**src/rtl/uart_pkg.sv**
```systemverilog
// Shared UART definitions: transmitter/receiver state encodings and line levels.
// Parity helper is used by uart_tx only when UART_TX_PARITY_EN is defined.
package uart_pkg;

  typedef enum logic [2:0] {
    STATE_IDLE   = 3'd0,
    STATE_START  = 3'd1,
    STATE_DATA   = 3'd2,
    STATE_PARITY = 3'd3,
    STATE_STOP   = 3'd4
  } tx_state_e;

  typedef enum logic [2:0] {
    RX_STATE_IDLE   = 3'd0,
    RX_STATE_START  = 3'd1,
    RX_STATE_DATA   = 3'd2,
    RX_STATE_PARITY = 3'd3,
    RX_STATE_STOP   = 3'd4
  } rx_state_e;

  localparam logic UART_IDLE_LEVEL = 1'b1;

  // Even parity: the parity bit makes the total count of ones even.
  function automatic logic calc_parity(input logic [7:0] data);
    return ^data;
  endfunction

endpackage

```
**src/rtl/uart_tx_fifo.sv**
```systemverilog
// Synchronous byte FIFO with first-word fall-through read data.
// DEPTH must be a power of 2 so the pointers wrap naturally.
module uart_tx_fifo #(
  parameter int DEPTH = 4
) (
  input  logic       clock,
  input  logic       reset_n,
  input  logic       wr_en,
  input  logic [7:0] wr_data,
  input  logic       rd_en,
  output logic [7:0] rd_data,
  output logic       full,
  output logic       empty
);

  localparam int AW = $clog2(DEPTH);

  logic [7:0]    mem_q [DEPTH];
  logic [7:0]    mem_d [DEPTH];
  logic [AW-1:0] wr_ptr_q, wr_ptr_d;
  logic [AW-1:0] rd_ptr_q, rd_ptr_d;
  logic [AW:0]   count_q, count_d;

  always_comb begin
    mem_d    = mem_q;
    wr_ptr_d = wr_ptr_q;
    rd_ptr_d = rd_ptr_q;
    count_d  = count_q;
    if (wr_en) begin
      mem_d[wr_ptr_q] = wr_data;
      wr_ptr_d        = wr_ptr_q + AW'(1);
    end
    if (rd_en) begin
      rd_ptr_d = rd_ptr_q + AW'(1);
    end
    case ({wr_en, rd_en})
      2'b10:   count_d = count_q + (AW+1)'(1);
      2'b01:   count_d = count_q - (AW+1)'(1);
      default: count_d = count_q;
    endcase
  end

  always_ff @(posedge clock) begin
    mem_q <= mem_d;
  end

  always_ff @(posedge clock or negedge reset_n) begin
    if (!reset_n) begin
      wr_ptr_q <= '0;
      rd_ptr_q <= '0;
      count_q  <= '0;
    end else begin
      wr_ptr_q <= wr_ptr_d;
      rd_ptr_q <= rd_ptr_d;
      count_q  <= count_d;
    end
  end

  assign rd_data = mem_q[rd_ptr_q];
  assign full    = (count_q == (AW+1)'(DEPTH));
  assign empty   = (count_q == '0);

endmodule

```
**src/rtl/uart_tx.sv**
```systemverilog
// UART transmitter: byte FIFO feeding an MSB-first start/data/stop serialiser.
// Define UART_TX_PARITY_EN to insert an even-parity bit after the data bits.
module uart_tx
  import uart_pkg::*;
#(
  parameter int CLOCKS_PER_BIT = 8,
  parameter int STOP_BITS      = 1,
  parameter int FIFO_DEPTH     = 4
) (
  input  logic       clock,
  input  logic       reset_n,
  input  logic [7:0] byte_out,
  input  logic       byte_valid,
  output logic       byte_ready,
  output logic       uart_data,
  output logic       busy
);

  localparam int CW = $clog2(CLOCKS_PER_BIT);

  tx_state_e     state_q, state_d;
  logic [CW-1:0] bit_cnt_q, bit_cnt_d;
  logic [2:0]    bit_idx_q, bit_idx_d;
  logic [7:0]    shift_q, shift_d;
  logic          uart_data_q, uart_data_d;
`ifdef UART_TX_PARITY_EN
  logic          parity_q, parity_d;
`endif

  logic       fifo_push, fifo_pop, fifo_full, fifo_empty, load;
  logic [7:0] fifo_data;
  logic       last_tick;

  assign fifo_push = byte_valid && !fifo_full;
  assign last_tick = (bit_cnt_q == CW'(CLOCKS_PER_BIT - 1));

  uart_tx_fifo #(
    .DEPTH (FIFO_DEPTH)
  ) u_fifo (
    .clock   (clock),
    .reset_n (reset_n),
    .wr_en   (fifo_push),
    .wr_data (byte_out),
    .rd_en   (fifo_pop),
    .rd_data (fifo_data),
    .full    (fifo_full),
    .empty   (fifo_empty)
  );

  // The line level is computed from the current state and registered, so the
  // pin lags the state by one cycle and has no path from any input.
  always_comb begin
    state_d     = state_q;
    bit_cnt_d   = bit_cnt_q;
    bit_idx_d   = bit_idx_q;
    shift_d     = shift_q;
    uart_data_d = UART_IDLE_LEVEL;
    fifo_pop    = 1'b0;
    load        = 1'b0;
`ifdef UART_TX_PARITY_EN
    parity_d    = parity_q;
`endif
    if (state_q != STATE_IDLE) begin
      bit_cnt_d = last_tick ? '0 : bit_cnt_q + CW'(1);
    end
    case (state_q)
      STATE_IDLE: begin
        load = !fifo_empty;
      end
      STATE_START: begin
        uart_data_d = 1'b0;
        if (last_tick) begin
          bit_idx_d = '0;
          state_d   = STATE_DATA;
        end
      end
      STATE_DATA: begin
        uart_data_d = shift_q[7];
        if (last_tick) begin
          shift_d   = {shift_q[6:0], 1'b0};
          bit_idx_d = bit_idx_q + 3'd1;
          if (bit_idx_q == 3'd7) begin
`ifdef UART_TX_PARITY_EN
            state_d = STATE_PARITY;
`else
            state_d = STATE_STOP;
`endif
          end
        end
      end
`ifdef UART_TX_PARITY_EN
      STATE_PARITY: begin
        uart_data_d = parity_q;
        if (last_tick) begin
          bit_idx_d = '0;
          state_d   = STATE_STOP;
        end
      end
`endif
      STATE_STOP: begin
        if (last_tick) begin
          if (bit_idx_q == 3'(STOP_BITS - 1)) begin
            bit_idx_d = '0;
            state_d   = STATE_IDLE;
            load      = !fifo_empty;
          end else begin
            bit_idx_d = bit_idx_q + 3'd1;
          end
        end
      end
      default: state_d = STATE_IDLE;
    endcase
    // Shared by IDLE and the end of STOP so queued frames follow with no gap.
    if (load) begin
      fifo_pop  = 1'b1;
      shift_d   = fifo_data;
      bit_cnt_d = '0;
      state_d   = STATE_START;
`ifdef UART_TX_PARITY_EN
      parity_d  = calc_parity(fifo_data);
`endif
    end
  end

  always_ff @(posedge clock or negedge reset_n) begin
    if (!reset_n) begin
      state_q     <= STATE_IDLE;
      bit_cnt_q   <= '0;
      bit_idx_q   <= '0;
      shift_q     <= '0;
      uart_data_q <= UART_IDLE_LEVEL;
`ifdef UART_TX_PARITY_EN
      parity_q    <= 1'b0;
`endif
    end else begin
      state_q     <= state_d;
      bit_cnt_q   <= bit_cnt_d;
      bit_idx_q   <= bit_idx_d;
      shift_q     <= shift_d;
      uart_data_q <= uart_data_d;
`ifdef UART_TX_PARITY_EN
      parity_q    <= parity_d;
`endif
    end
  end

  assign uart_data  = uart_data_q;
  assign byte_ready = !fifo_full;
  assign busy       = (state_q != STATE_IDLE) || !fifo_empty;

endmodule

```
**config.mk**
```make
export PLATFORM = ihp-sg13g2
export DESIGN_NAME = uart_tx
export DESIGN_NICKNAME = d
export VERILOG_FILES = /design/src/rtl/uart_pkg.sv /design/src/rtl/uart_tx_fifo.sv /design/src/rtl/uart_tx.sv
export SDC_FILE = /design/constraint.sdc
export NUM_CORES = 1
export LEC_CHECK = 0
export BUFFER_PORTS_ARGS = -buffer_cell sg13g2_buf_2
export CORE_UTILIZATION = 60
export DETAILED_ROUTE_END_ITERATION = 6
export GPL_TIMING_DRIVEN = 0
export PLACE_DENSITY = 0.83
export SETUP_SLACK_MARGIN = 0.05
export SYNTH_ARGS = -nofsm -noshare
export SYNTH_HDL_FRONTEND = slang
export SYNTH_SLANG_ARGS = --single-unit
export TNS_END_PERCENT = 100
```
**constraint.sdc**
```tcl
create_clock -name clock -period 1.52 [get_ports clock]
set_input_delay 0.38 -clock clock [delete_from_list [all_inputs] [get_ports clock]]
set_output_delay 0.38 -clock clock [all_outputs]
set_load 0.03 [all_outputs]
```
; ---- Word level (Yosys, flattened, before mapping)
; Cells that the tools add are included.
[totals]
register_bits = 57
elab_cells = 87
[op_classes]
addsub = 6
order_cmp = 3
eq_ne = 17
mux = 30
n_bitwise = 2
reduce_logical = 17
[ops]
columns = op, count
row1 = two-way mux 8 bit, 6
row2 = two-way mux 3 bit, 13
row3 = bitwise mux 32 bit, 1
row4 = binary-select mux 8 bit (select 2 bit), 1
row5 = demux 8 bit (select 2 bit), 1
row6 = != test 3 bit (second input constant), 5
row7 = equality test 3 bit (second input constant), 4
row8 = one-hot mux 3 bit (4 select lines), 1
row9 = adder 3 x 1 -> 3 bit (second input constant), 3
row10 = logical NOT 3 bit, 3
row11 = one-hot mux 3 bit (3 select lines), 1
row12 = != test 2 bit (second input constant), 4
row13 = nonzero test 2 bit, 4
row14 = greater-or-equal comparator 3 bit (second input constant), 2
row15 = inverter 2 -> 3 bit, 2
row16 = one-hot mux 3 bit (2 select lines), 1
row17 = AND reduction 6 bit, 1
row18 = nonzero test 3 bit, 2
row19 = adder 2 x 1 -> 2 bit (second input constant), 2
row20 = one-hot mux 1 bit (2 select lines), 2
row21 = AND reduction 4 bit, 1
row22 = equality test 3 x 1 -> 1 bit (second input constant), 1
row23 = equality test 3 x 2 -> 1 bit (second input constant), 1
row24 = < comparator 3 x 1 -> 1 bit (second input constant), 1
row25 = 8 further kinds, 12

; ---- Longest topological paths before layout
; Gate-level depths: netlist of run 1.
[logic_depth]
ltp_word = 8
ltp_mapped = 7

; ---- Modules after synthesis
; From an unflattened synthesis of run 1, not the netlist that was laid out.
[unflattened]
hier_cells = 272
hier_area_um2 = 5463.0
[modules_own_cells]
columns = module, instances, cells_per_inst, area_each_um2, seq_area_each_um2
row1 = uart_tx_fifo, 1, 107, 3100.8, 1910.6
row2 = uart_tx, 1, 165, 2362.2, 881.8

; ---- Worst setup path after synthesis of run 1
; Ideal clock, no wire load.
[synth_timing]
path_type = input to register
start = input port byte_valid
end = register u_fifo.mem_q[16] in the netlist's numbering
setup_time_ns = 0.118
arrival_ns = 1.021
slack_ns = 0.381
stages = 6
path_buffers = 1
cell_sequence = inv_1 -> a21oi_2 -> nand2_1 -> or2_1 -> buf_1 -> mux2_1
[synth_between]
elab_chain_len = 1
[synth_lines]
columns = element, line_no
row1 = start: declaration, uart_tx.sv:13  ; input logic byte_valid,
row2 = logical AND 1 bit, uart_tx.sv:34  ; assign fifo_push = byte_valid && !fifo_full;
row3 = end signal: assignment, uart_tx_fifo.sv:44  ; mem_q <= mem_d;
row4 = end: declaration, uart_tx_fifo.sv:18  ; logic [7:0] mem_q [DEPTH];
; No other way between the ends.
; A chain may end at the register's enable or synchronous reset.

; ---- Final worst setup path of run 1
[layout_timing]
start = register u_fifo.count_q[1]
end = output port busy
[layout_between]
elab_chain_len = 3
[layout_lines]
columns = element, line_no
row1 = start: declaration, uart_tx_fifo.sv:22  ; logic [AW:0] count_q, count_d;
row2 = start signal: assignment, uart_tx_fifo.sv:55  ; count_q <= count_d;
row3 = logical NOT 3 bit, uart_tx_fifo.sv:61  ; assign empty = (count_q == '0);
row4 = logical NOT 1 bit, uart_tx.sv:149  ; assign busy = (state_q != STATE_IDLE) || !fifo_empty;
row5 = logical OR 1 bit, uart_tx.sv:149
row6 = end: declaration, uart_tx.sv:16  ; output logic busy
; No other way between the ends.

==> out/qor.txt, run 1 <==
Peak fanout along the critical path: 6
CTS tree: done
Area share of the largest cell type after synthesis: 0.567
Unique cell type count in the Yosys netlist: 29
Cell types occupying the most area after synthesis: sg13g2_dfrbpq_1 57%, sg13g2_mux2_1 12%, sg13g2_mux4_1 6.2%
Slew margin rel.: 0.845
Layout-stage area growth over the synthesis result: 18.3%
Avg Inst Size Synth: 21.3 um2
Data arrival time at the worst-slack endpoint: 1.00 ns
Pin count of the biggest net entering global routing: 17
WL per Instance: 23.6 um
Tap Count: 0
H-tree depth: 4
Final estimated routing congestion in global placement: 0.452
Vias per Instance: 6.06
Buffer cell driving the clock tree root: sg13g2_buf_4
Start point of the critical path: u_fifo.count_q[1]$_DFFE_PN0P_
Post-route DRC violation count: 0
Worst-Margin Slew: 0.390 ns
Crit-path max cell delay: 0.23 ns
Total leakage power: 167 nW
Slowest cell on the critical path: sg13g2_dfrbpq_1
Peak clock frequency supported by timing: 0.725 GHz
Initial antenna violation count: 0
Final total negative setup slack: 0 ns
Post-synthesis register bit count: 57
Number of I/O pins: 14
Combined global-route utilization of all metal layers: 0.0707
Share of layout cells above drive strength 1: 0.124
Total power per unit cell area: 1050 mW/mm2
Reg-to-reg critical path endpoint: shift_q[0]$_DFFE_PN0P_
Yosys synthesis warning count: 1
Post-route setup slack: 0.141 ns
Area of the core: 0.00785 mm2
Vias in the first global route: 1977
Clock Latency Late Sink: 0.33 ns
Num CTS Buffers: 17
DP Wirelength: 4990 um
Largest vdd supply drop: 15800 uV
Iteration-0 DRC count of the detailed router: 216
Register-to-register setup slack: 0.26 ns
Seq/Total Area, Yosys: 0.567
Port buffer count: 13
Clock period minus worst slack: 1.38 ns
Class of the most critical hold timing path: in -> reg
Result of the run: finished, violations left
Number of buffers between clock root and the deepest sink: 2
Core Rows: 23
Setup-violating endpoint count in the final report: 0
Unrepaired setup endpoints after global routing: no
Reg2reg start: bit_cnt_q[0]$_DFFE_PN0P_
Number of max-cap violations: 0
Placement-stage worst setup slack: 0.153 ns
Worst path top cell family by delay: simple AND/OR/NAND/NOR gates
Cell area after technology mapping: 0.00492 mm2
Antenna Nets Post-Route: 0
Number of sinks handled by clock tree synthesis: 57
Number of failing hold endpoints at the final stage: 0
Reg clk slew, reported paths: 0.03 ns
Clock tree skew after final layout: 0.00449 ns
Depth of the worst register-to-register path: 7
Worst min-delay path endpoint: u_fifo.mem_q[18]$_DFFE_PP_
Prevailing post-synth register cell: sg13g2_dfrbpq_1
Height of the die: 126 um
Final standard cell count with taps included and fillers excluded: 314
Final wirelength: 7410 um
Synthesized instance count: 231
WHS Path Cells: 2
Data required time of the critical path: 1.14 ns
Die outline area: 0.0158 mm2
Antenna cells: 0
Violated checks: max-fanout violations
Share of the clock period used by the worst path: 0.907
Element type at the critical path end: primary output
Final nets: 320
Wire length of the first global-routing pass: 12100 um
Combined buffer and inverter count along the critical path: 1
Die X: 126 um
Initial core utilization: 0.628
Crit start category: flip-flop
Series of cell instances along the critical path: or3_1 -> nand3b_1 -> buf_4
Number of slew-limit violations in the final report: 0
Max-fanout violation count: 1
Startpoint of the most critical hold path: byte_out[2]
Tot Pwr: 0.00610 W
Overall via count from detail_route: 1902
Gr ovfl total: 0
Drt first pass iters: 4
Post-synthesis cell type with the largest combined area: sg13g2_dfrbpq_1
Kind of critical path: reg -> out
Fin util: 0.742
Cell total after placement: 285
## per-layer routing
metal,wire length (um),vias to the layer above,part of all wire,global-route usage
Metal5,0,-,0,0
Metal4,233,0,0.031,0.00151
Metal3,2990,46,0.40,0.101
Metal2,4190,857,0.56,0.192
Metal1,-,999,-,-
## registers in the layout (all words and copies together), names as in the netlist
register,count
u_fifo.mem_q,32
bit_cnt_q,3
u_fifo.rd_ptr_q,2
bit_idx_q,3
u_fifo.count_q,3
state_q,3
uart_data,1
u_fifo.wr_ptr_q,2
shift_q,8
## layout make-up
cell class | count | area [um2]
sequential | 57 | 2790
fill | 331 | 2020
multi-input combinational | 157 | 2000
clock buffer | 17 | 392
timing repair buffer | 29 | 247
tie | 32 | 232
buffer | 10 | 88.9
clock inverter | 7 | 38.1
inverter | 5 | 27.2
## what timing repair did
action,4_1_cts,5_1_grt
gates resized for setup,4,1
hold buffers,0,0
pin swaps,3,2
setup buffers,3,3
setup endpoints to repair,1,6
## cells by family (layout without fill, tap and decap cells)
group,after synthesis,after routing,synth area share
other,1,32,0.00147
DFF,57,57,0.567
and+or+nand+nor,70,70,0.127
muxes,41,41,0.183
AOI/OAI and AO/OA,38,38,0.0726
buffers and inverters,16,68,0.0251
xor gates and xnor gates,8,8,0.0236
## report_power, final
group          internal [W]  switching, W  total [W]
Clock              0.000804      0.000432    0.00124
Sequential          0.00301      0.000296    0.00331
Combinational      0.000913      0.000640    0.00155
Total               0.00473       0.00137    0.00610
## stage by stage
| stage | hold WS, ns | cell area [um2] |
|---|---|---|
| after floorplan | 0.282 | 5150 |
| after global placement | 0.298 | 5270 |
| after detailed placement | 0.311 | 5340 |
| after CTS | 0.257 | 5800 |
| after global routing | 0.238 | 5820 |
| final | 0.268 | 5820 |
## cells in the final DEF, fill, tap and decap left out, drive strengths merged
cell | Yosys | routed
xor2 | 4 | 4
mux4 | 8 | 8
a21oi | 23 | 23
buf | 11 | 56
and2 | 4 | 4
a22oi | 2 | 2
or2 | 1 | 1
mux2 | 33 | 33
nand2 | 9 | 9
xnor2 | 4 | 4
o21ai | 12 | 12
or3 | 2 | 2
a21o | 1 | 1
nand4 | 2 | 2
inv | 5 | 12
nor2b | 10 | 10
nand3b | 4 | 4
dfrbpq | 57 | 57
nor3 | 3 | 3
nand2b | 6 | 6
and3 | 2 | 2
tiehi | 1 | 32
nor2 | 21 | 21
nand3 | 6 | 6
## synth_stat cells (4+ instances only)
| library cell | instances |
|---|---|
| sg13g2_xor2_1 | 4 |
| sg13g2_nand3b_1 | 4 |
| sg13g2_and2_1 | 4 |
| sg13g2_a21oi_1 | 22 |
| sg13g2_o21ai_1 | 12 |
| sg13g2_nand2b_1 | 6 |
| sg13g2_buf_1 | 8 |
| sg13g2_mux2_1 | 33 |
| sg13g2_dfrbpq_1 | 57 |
| sg13g2_xnor2_1 | 4 |
| sg13g2_inv_1 | 5 |
| sg13g2_mux4_1 | 8 |
| sg13g2_nor2b_1 | 10 |
| sg13g2_nor2_1 | 20 |
| sg13g2_nand2_1 | 9 |
| sg13g2_nand3_1 | 6 |
## how the worst max path moves through the flow
stage                                             to  depth (start not counted)
after floorplan           u_fifo.mem_q[16]$_DFFE_PP_                          6
after global placement    u_fifo.mem_q[22]$_DFFE_PP_                          7
after detailed placement  u_fifo.mem_q[16]$_DFFE_PP_                          7
after CTS                                       busy                          3
after global routing                            busy                          5
final                                           busy                          3
No activity file was read; power rests on OpenSTA's default activity.
==> run 2, diff against run 1 <==
--- a/config.mk
+++ b/config.mk
@@ -10,6 +10,7 @@
 export DETAILED_ROUTE_END_ITERATION = 6
 export GPL_TIMING_DRIVEN = 0
 export PLACE_DENSITY = 0.83
+export RECOVER_POWER = 50
 export SETUP_SLACK_MARGIN = 0.05
 export SYNTH_ARGS = -nofsm -noshare
 export SYNTH_HDL_FRONTEND = slang
==> out/qor.txt, run 2 (synthesis gave the netlist of run 1 again) <==
Num CTS Buffers: 17 (unchanged)
Number of failing hold endpoints at the final stage: 0 (unchanged)
Die X: 126 um (unchanged)
Number of I/O pins: 14 (unchanged)
Number of slew-limit violations in the final report: 0 (unchanged)
Number of sinks handled by clock tree synthesis: 57 (unchanged)
Vias per Instance: 6.06 (about the same)
Crit start category: flip-flop
Commonest non-fill, non-tap cells in the layout: 56 x sg13g2_dfrbpq_1, 33 x sg13g2_mux2_1, 32 x sg13g2_tiehi
Metal4 wirelength from detailed routing: 286 um (+23%)
DP Wirelength: 4990 um (unchanged)
Slowest cell on the critical path: sg13g2_dfrbpq_1
Largest vdd supply drop: 15800 uV (about the same)
H-tree depth: 4 (unchanged)
Iteration-0 DRC count of the detailed router: 230 (+6.5%)
Clock Latency Late Sink: 0.33 ns (about the same)
Kind of critical path: reg -> out
Sum of routed wire segments on Metal2: 4140 um (-1.0%)
Data required time of the critical path: 1.14 ns (about the same)
CTS tree: done
Port buffer count: 13 (unchanged)
Antenna cells: 0 (unchanged)
Height of the die: 126 um (unchanged)
Drt first pass iters: 4 (unchanged)
Buffer cell driving the clock tree root: sg13g2_buf_4
Pin count of the biggest net entering global routing: 17 (unchanged)
Class of the most critical hold timing path: in -> reg
Count of filler cells inserted in the layout: 334 (+0.91%)
Metal3 WL post-DR: 2970 um (-0.87%)
Register-to-register setup slack: 0.14 ns (-0.12 ns)
Placed cell areas: 0.00534 mm2 (unchanged)
Initial core utilization: 0.628 (unchanged)
Total power per unit cell area: 1050 mW/mm2 (+0.15%)
Final estimated routing congestion in global placement: 0.452 (unchanged)
Overall via count from detail_route: 1903 (+0.053%)
Result of the run: finished, violations left
Largest registers: u_fifo.mem_q: 32 flops, shift_q: 8 flops
Die outline area: 0.0158 mm2 (unchanged)
Final total negative setup slack: 0 ns (unchanged)
WL per Instance: 23.6 um (-0.20%)
Vias in the first global route: 1977 (unchanged)
Reg clk slew, reported paths: 0.03 ns (about the same)
Hold buffer count at CTS: 0 (unchanged)
Crit-path max cell delay: 0.23 ns (about the same)
Setup-violating endpoint count in the final report: 0 (unchanged)
Most frequent standard cell in the layout excluding fill and tap cells: sg13g2_dfrbpq_1
Unrepaired setup endpoints after global routing: no
Data arrival time at the worst-slack endpoint: 1.00 ns (about the same)
Tap Count: 0 (unchanged)
Final wirelength: 7400 um (-0.20%)
Placement-stage worst setup slack: 0.153 ns (unchanged)
Worst-Margin Slew: 0.390 ns (+0.000391 ns)
Element type at the critical path end: primary output
Peak fanout along the critical path: 6 (unchanged)
Clock period minus worst slack: 1.38 ns (+0.00339 ns)
Post-route setup slack: 0.138 ns (-0.00339 ns)
Share of layout cells above drive strength 1: 0.111 (-0.0127)
Final nets: 320 (unchanged)
Final cell area excluding filler cells: 0.00580 mm2 (-0.37%)
Wire length of the first global-routing pass: 12100 um (unchanged)
Series of cell instances along the critical path: or3_1 -> nand3b_1 -> buf_4
Core Rows: 23 (unchanged)
Number of max-cap violations: 0 (unchanged)
Flip-flop count of the largest register, all copies and words added: 32 (unchanged)
Top register by number of flip-flops: u_fifo.mem_q
Peak clock frequency supported by timing: 0.723 GHz (-0.25%)
Antenna Nets Post-Route: 0 (unchanged)
Area of the core: 0.00785 mm2 (unchanged)
Max-fanout violation count: 1 (unchanged)
Total leakage power: 168 nW (+0.43%)
Violated checks: max-fanout violations
Combined global-route utilization of all metal layers: 0.0707 (unchanged)
Number of buffers between clock root and the deepest sink: 2 (unchanged)
Tot Pwr: 0.00608 W (-0.22%)
Gr ovfl total: 0 (unchanged)
Layout-stage area growth over the synthesis result: 17.8%
Share of the clock period used by the worst path: 0.909 (+0.00223)
Final Hold Slack: 0.268 ns (-0.000435 ns)
Clock tree skew after final layout: 0.00431 ns (-0.000179 ns)
Post-route DRC violation count: 0 (unchanged)
Slew margin rel.: 0.844 (about the same)
Initial antenna violation count: 0 (unchanged)
run 2: cell types whose count changed in the layout (fill, tap and decap cells not counted):
cell and change:
sg13g2_nor3_1 +1, sg13g2_a21oi_2 -1, sg13g2_a21oi_1 +1, sg13g2_buf_4 -1, sg13g2_nor3_2 -1, sg13g2_buf_2 -1
sg13g2_buf_1 +2
run 2: per-stage QoR:
| step | cells | util |
|---|---|---|
| global route | 314 | 0.740 |
| detailed placement | 285 | 0.681 |
| finish | 314 | 0.740 |
| global placement | 275 | 0.671 |
| CTS | 311 | 0.739 |
| floorplan | 262 | - |
run 2: timing repair:
| item | 4_1_cts | 5_1_grt |
|---|---|---|
| gates resized for setup | 4 | 1 |
| setup endpoints to repair | 1 | 6 |
| setup buffers | 3 | 3 |
| pin swaps | 3 | 2 |
| endpoints found under the hold margin | 0 | 0 |
run 2: final timing paths:
| path | startpoint | end | cells past startpoint |
|---|---|---|---|
| setup / recovery | u_fifo.count_q[1]$_DFFE_PN0P_ | busy | 3 |
| hold / removal | byte_out[2] | u_fifo.mem_q[18]$_DFFE_PP_ | 2 |
| setup reg to reg | bit_cnt_q[0]$_DFFE_PN0P_ | shift_q[6]$_DFFE_PN0P_ | 8 |
| hold reg to reg | u_fifo.mem_q[25]$_DFFE_PP_ | u_fifo.mem_q[25]$_DFFE_PP_ | 1 |
| max in group asynchronous | reset_n | u_fifo.count_q[0]$_DFFE_PN0P_ | 3 |
| min in group asynchronous | reset_n | u_fifo.count_q[2]$_DFFE_PN0P_ | 2 |
run 2: area by class of cell:
cell class / count / area [um2] / share of cell area
clock inverter: 7 / 38.1 / 0.00657
timing repair buffer: 29 / 245 / 0.0422
inverter: 5 / 27.2 / 0.00469
multi-input combinational: 157 / 1990 / 0.343
clock buffer: 17 / 392 / 0.0675
buffer: 10 / 81.6 / 0.0141
tie: 32 / 232 / 0.0400
sequential: 57 / 2790 / 0.482
run 2: critical path, delay by kind of cell, from the launching register on:
family,cells,cell delay (ns)
AND/OR/NAND/NOR,2,0.32
flip-flops,1,0.23
buffers and inverters,1,0.12
run 2: power by group:
group / switching, W / internal, W
logic: 0.000635 / 0.000907
clock network: 0.000430 / 0.000804
registers: 0.000296 / 0.00301
run 2: metal layers:
metal	track usage	share of wire
Metal2	0.192	0.56
Metal4	0.00151	0.039
Metal3	0.101	0.40
Metal5	0	0
==> run 3, diff against run 2 <==
--- a/config.mk
+++ b/config.mk
@@ -9,7 +9,7 @@
 export CORE_UTILIZATION = 60
 export DETAILED_ROUTE_END_ITERATION = 6
 export GPL_TIMING_DRIVEN = 0
-export PLACE_DENSITY = 0.83
+export PLACE_DENSITY = 0.82
 export RECOVER_POWER = 50
 export SETUP_SLACK_MARGIN = 0.05
 export SYNTH_ARGS = -nofsm -noshare
==> out/qor.txt, run 3 (synthesis gave the netlist of run 1 again) <==
Logic gate share of total power: 0.256 (+0.003)
Violated checks: max-fanout violations
Final wirelength: 7470 um (+0.95%)
Post-route setup slack: 0.136 ns (-0.00135 ns)
Die outline area: 0.0158 mm2 (unchanged)
Clock Latency Late Sink: 0.33 ns (about the same)
Largest vdd supply drop: 9950 uV (-37%)
Antenna Nets Post-Route: 0 (unchanged)
Largest registers: u_fifo.mem_q: 32 flops, shift_q: 8 flops
Register share of total power: 0.542 (-0.002)
Layout-stage area growth over the synthesis result: 17.9% (about the same)
Antenna cells: 0 (unchanged)
Drt first pass iters: 4 (unchanged)
Final estimated routing congestion in global placement: 0.454 (+0.51%)
Vias per Instance: 5.88 (-3.1%)
Crit start category: flip-flop
Tot Pwr: 0.00611 W (+0.41%)
CTS tree: done
Commonest non-fill, non-tap cells in the layout: 56 x sg13g2_dfrbpq_1, 33 x sg13g2_mux2_1, 32 x sg13g2_tiehi
Count of filler cells inserted in the layout: 326 (-2.4%)
Reg clk slew, reported paths: 0.03 ns (about the same)
Area of the core: 0.00785 mm2 (unchanged)
Total power per unit cell area: 1050 mW/mm2 (+0.38%)
Unrepaired setup endpoints after global routing: yes
Buffer cell driving the clock tree root: sg13g2_buf_4
Iteration-0 DRC count of the detailed router: 134 (-42%)
Gr ovfl total: 0 (unchanged)
Result of the run: finished, violations left
Vias in the first global route: 1936 (-2.1%)
Worst-Margin Slew: 0.376 ns (-0.0140 ns)
Class of the most critical hold timing path: in -> reg
Fin util: 0.740 (about the same)
Multi-input gate area in the final layout: 0.00200 mm2 (+0.36%)
Combined global-route utilization of all metal layers: 0.0724 (+0.00169)
Max-fanout violation count: 1 (unchanged)
Initial antenna violation count: 0 (unchanged)
Kind of critical path: reg -> out
Number of slew-limit violations in the final report: 0 (unchanged)
Most frequent standard cell in the layout excluding fill and tap cells: sg13g2_dfrbpq_1
Sum of routed wire segments on Metal2: 4370 um (+5.6%)
Number of buffers between clock root and the deepest sink: 2 (unchanged)
Cell total after placement: 285 (unchanged)
Port buffer count: 13 (unchanged)
Metal4 wirelength from detailed routing: 129 um (-55%)
Total leakage power: 169 nW (+0.69%)
Internal Power: 0.00473 W (+0.12%)
Clock tree skew after final layout: 0.00642 ns (+0.00212 ns)
Sequential standard cell area: 0.00279 mm2 (unchanged)
Share of layout cells above drive strength 1: 0.118 (+0.00675)
Sw power: 0.00138 W (+1.4%)
Number of I/O pins: 14 (unchanged)
Number of sinks handled by clock tree synthesis: 57 (unchanged)
Wire length of the first global-routing pass: 12300 um (+1.2%)
Overall via count from detail_route: 1839 (-3.4%)
WL per Instance: 23.9 um (+1.3%)
Core Rows: 23 (unchanged)
Pin count of the biggest net entering global routing: 17 (unchanged)
Number of failing hold endpoints at the final stage: 0 (unchanged)
Net switching share of the total power: 0.226 (+0.00223)
Element type at the critical path end: primary output
Slew margin rel.: 0.850 (+0.00559)
Setup-violating endpoint count in the final report: 0 (unchanged)
Initial core utilization: 0.628 (unchanged)
Height of the die: 126 um (unchanged)
Die X: 126 um (unchanged)
Clock period minus worst slack: 1.38 ns (+0.00135 ns)
Tap Count: 0 (unchanged)
Flip-flop count of the largest register, all copies and words added: 32 (unchanged)
Post-route DRC violation count: 0 (unchanged)
Peak fanout along the critical path: 8 (+2)
Peak clock frequency supported by timing: 0.723 GHz (about the same)
Final nets: 319 (-0.31%)
Relative contribution of the clock network to total power: 0.202 (about the same)
Data required time of the critical path: 1.14 ns (about the same)
Num CTS Buffers: 17 (unchanged)
Metal3 WL post-DR: 2960 um (-0.13%)
Number of max-cap violations: 0 (unchanged)
Final standard cell count with taps included and fillers excluded: 313 (-0.32%)
Final total negative setup slack: 0 ns (unchanged)
DP Wirelength: 5210 um (+4.3%)
Placement-stage worst setup slack: 0.141 ns (-0.0118 ns)
H-tree depth: 4 (unchanged)
Share of the clock period used by the worst path: 0.910 (about the same)
Data arrival time at the worst-slack endpoint: 1.00 ns (about the same)
Top register by number of flip-flops: u_fifo.mem_q
-- run 3: critical path: stages, from the launching register on --
cell and delay, ns:
sg13g2_dfrbpq_1 0.17, sg13g2_buf_1 0.07, sg13g2_buf_2 0.12, sg13g2_inv_1 0.07
sg13g2_nand3b_1 0.12, sg13g2_buf_4 0.12
-- run 3: per-layer routing --
metal,share of wire,GRT usage,vias up
Metal5,0,0,-
Metal4,0.017,0,0
Metal3,0.40,0.101,41
Metal2,0.59,0.201,803
Metal1,-,-,995
-- run 3: worst paths after layout --
kind / start / to / slack [ns] / cells past startpoint
hold reg to reg: u_fifo.wr_ptr_q[0]$_DFFE_PN0P_ / u_fifo.wr_ptr_q[0]$_DFFE_PN0P_ / 0.31 / 1
setup / recovery: state_q[2]$_DFFE_PN0P_ / busy / 0.14 / 5
setup reg to reg: bit_cnt_q[0]$_DFFE_PN0P_ / shift_q[3]$_DFFE_PN0P_ / 0.18 / 8
max in group asynchronous: reset_n / bit_cnt_q[0]$_DFFE_PN0P_ / 0.85 / 3
min in group asynchronous: reset_n / bit_cnt_q[2]$_DFFE_PN0P_ / 0.37 / 2
hold / removal: byte_out[4] / u_fifo.mem_q[20]$_DFFE_PP_ / 0.26 / 2
-- run 3: cell type report --
class | count | share of cell area
timing repair buffer | 28 | 0.0400
sequential | 57 | 0.481
clock buffer | 17 | 0.0675
clock inverter | 7 | 0.00656
inverter | 5 | 0.00469
tie | 32 | 0.0400
multi-input combinational | 157 | 0.344
buffer | 10 | 0.0153
-- run 3: power by group through the flow --
stage	Combinational (W)	Clock (W)	Sequential (W)
after floorplan	0.00125	0	0.00322
after global placement	0.00145	0	0.00330
after detailed placement	0.00152	0	0.00333
after CTS	0.00157	0.00125	0.00332
after global routing	0.00172	0.00133	0.00338
final	0.00156	0.00123	0.00331
-- run 3: timing repair --
item                                   CTS  global route
endpoints found under the hold margin    0             0
hold buffers                             0             0
pin swaps                                3             1
resized for setup                        4             0
setup endpoints to repair                1            10
setup buffers                            3             2
-- run 3: per-stage QoR --
step / hold WS (ns) / area [um2]
6_report: 0.262 / 5800
5_1_grt: 0.225 / 5800
4_1_cts: 0.253 / 5800
3_5_place_dp: 0.310 / 5340
3_3_place_gp: 0.301 / 5270
2_1_floorplan: 0.282 / 5150
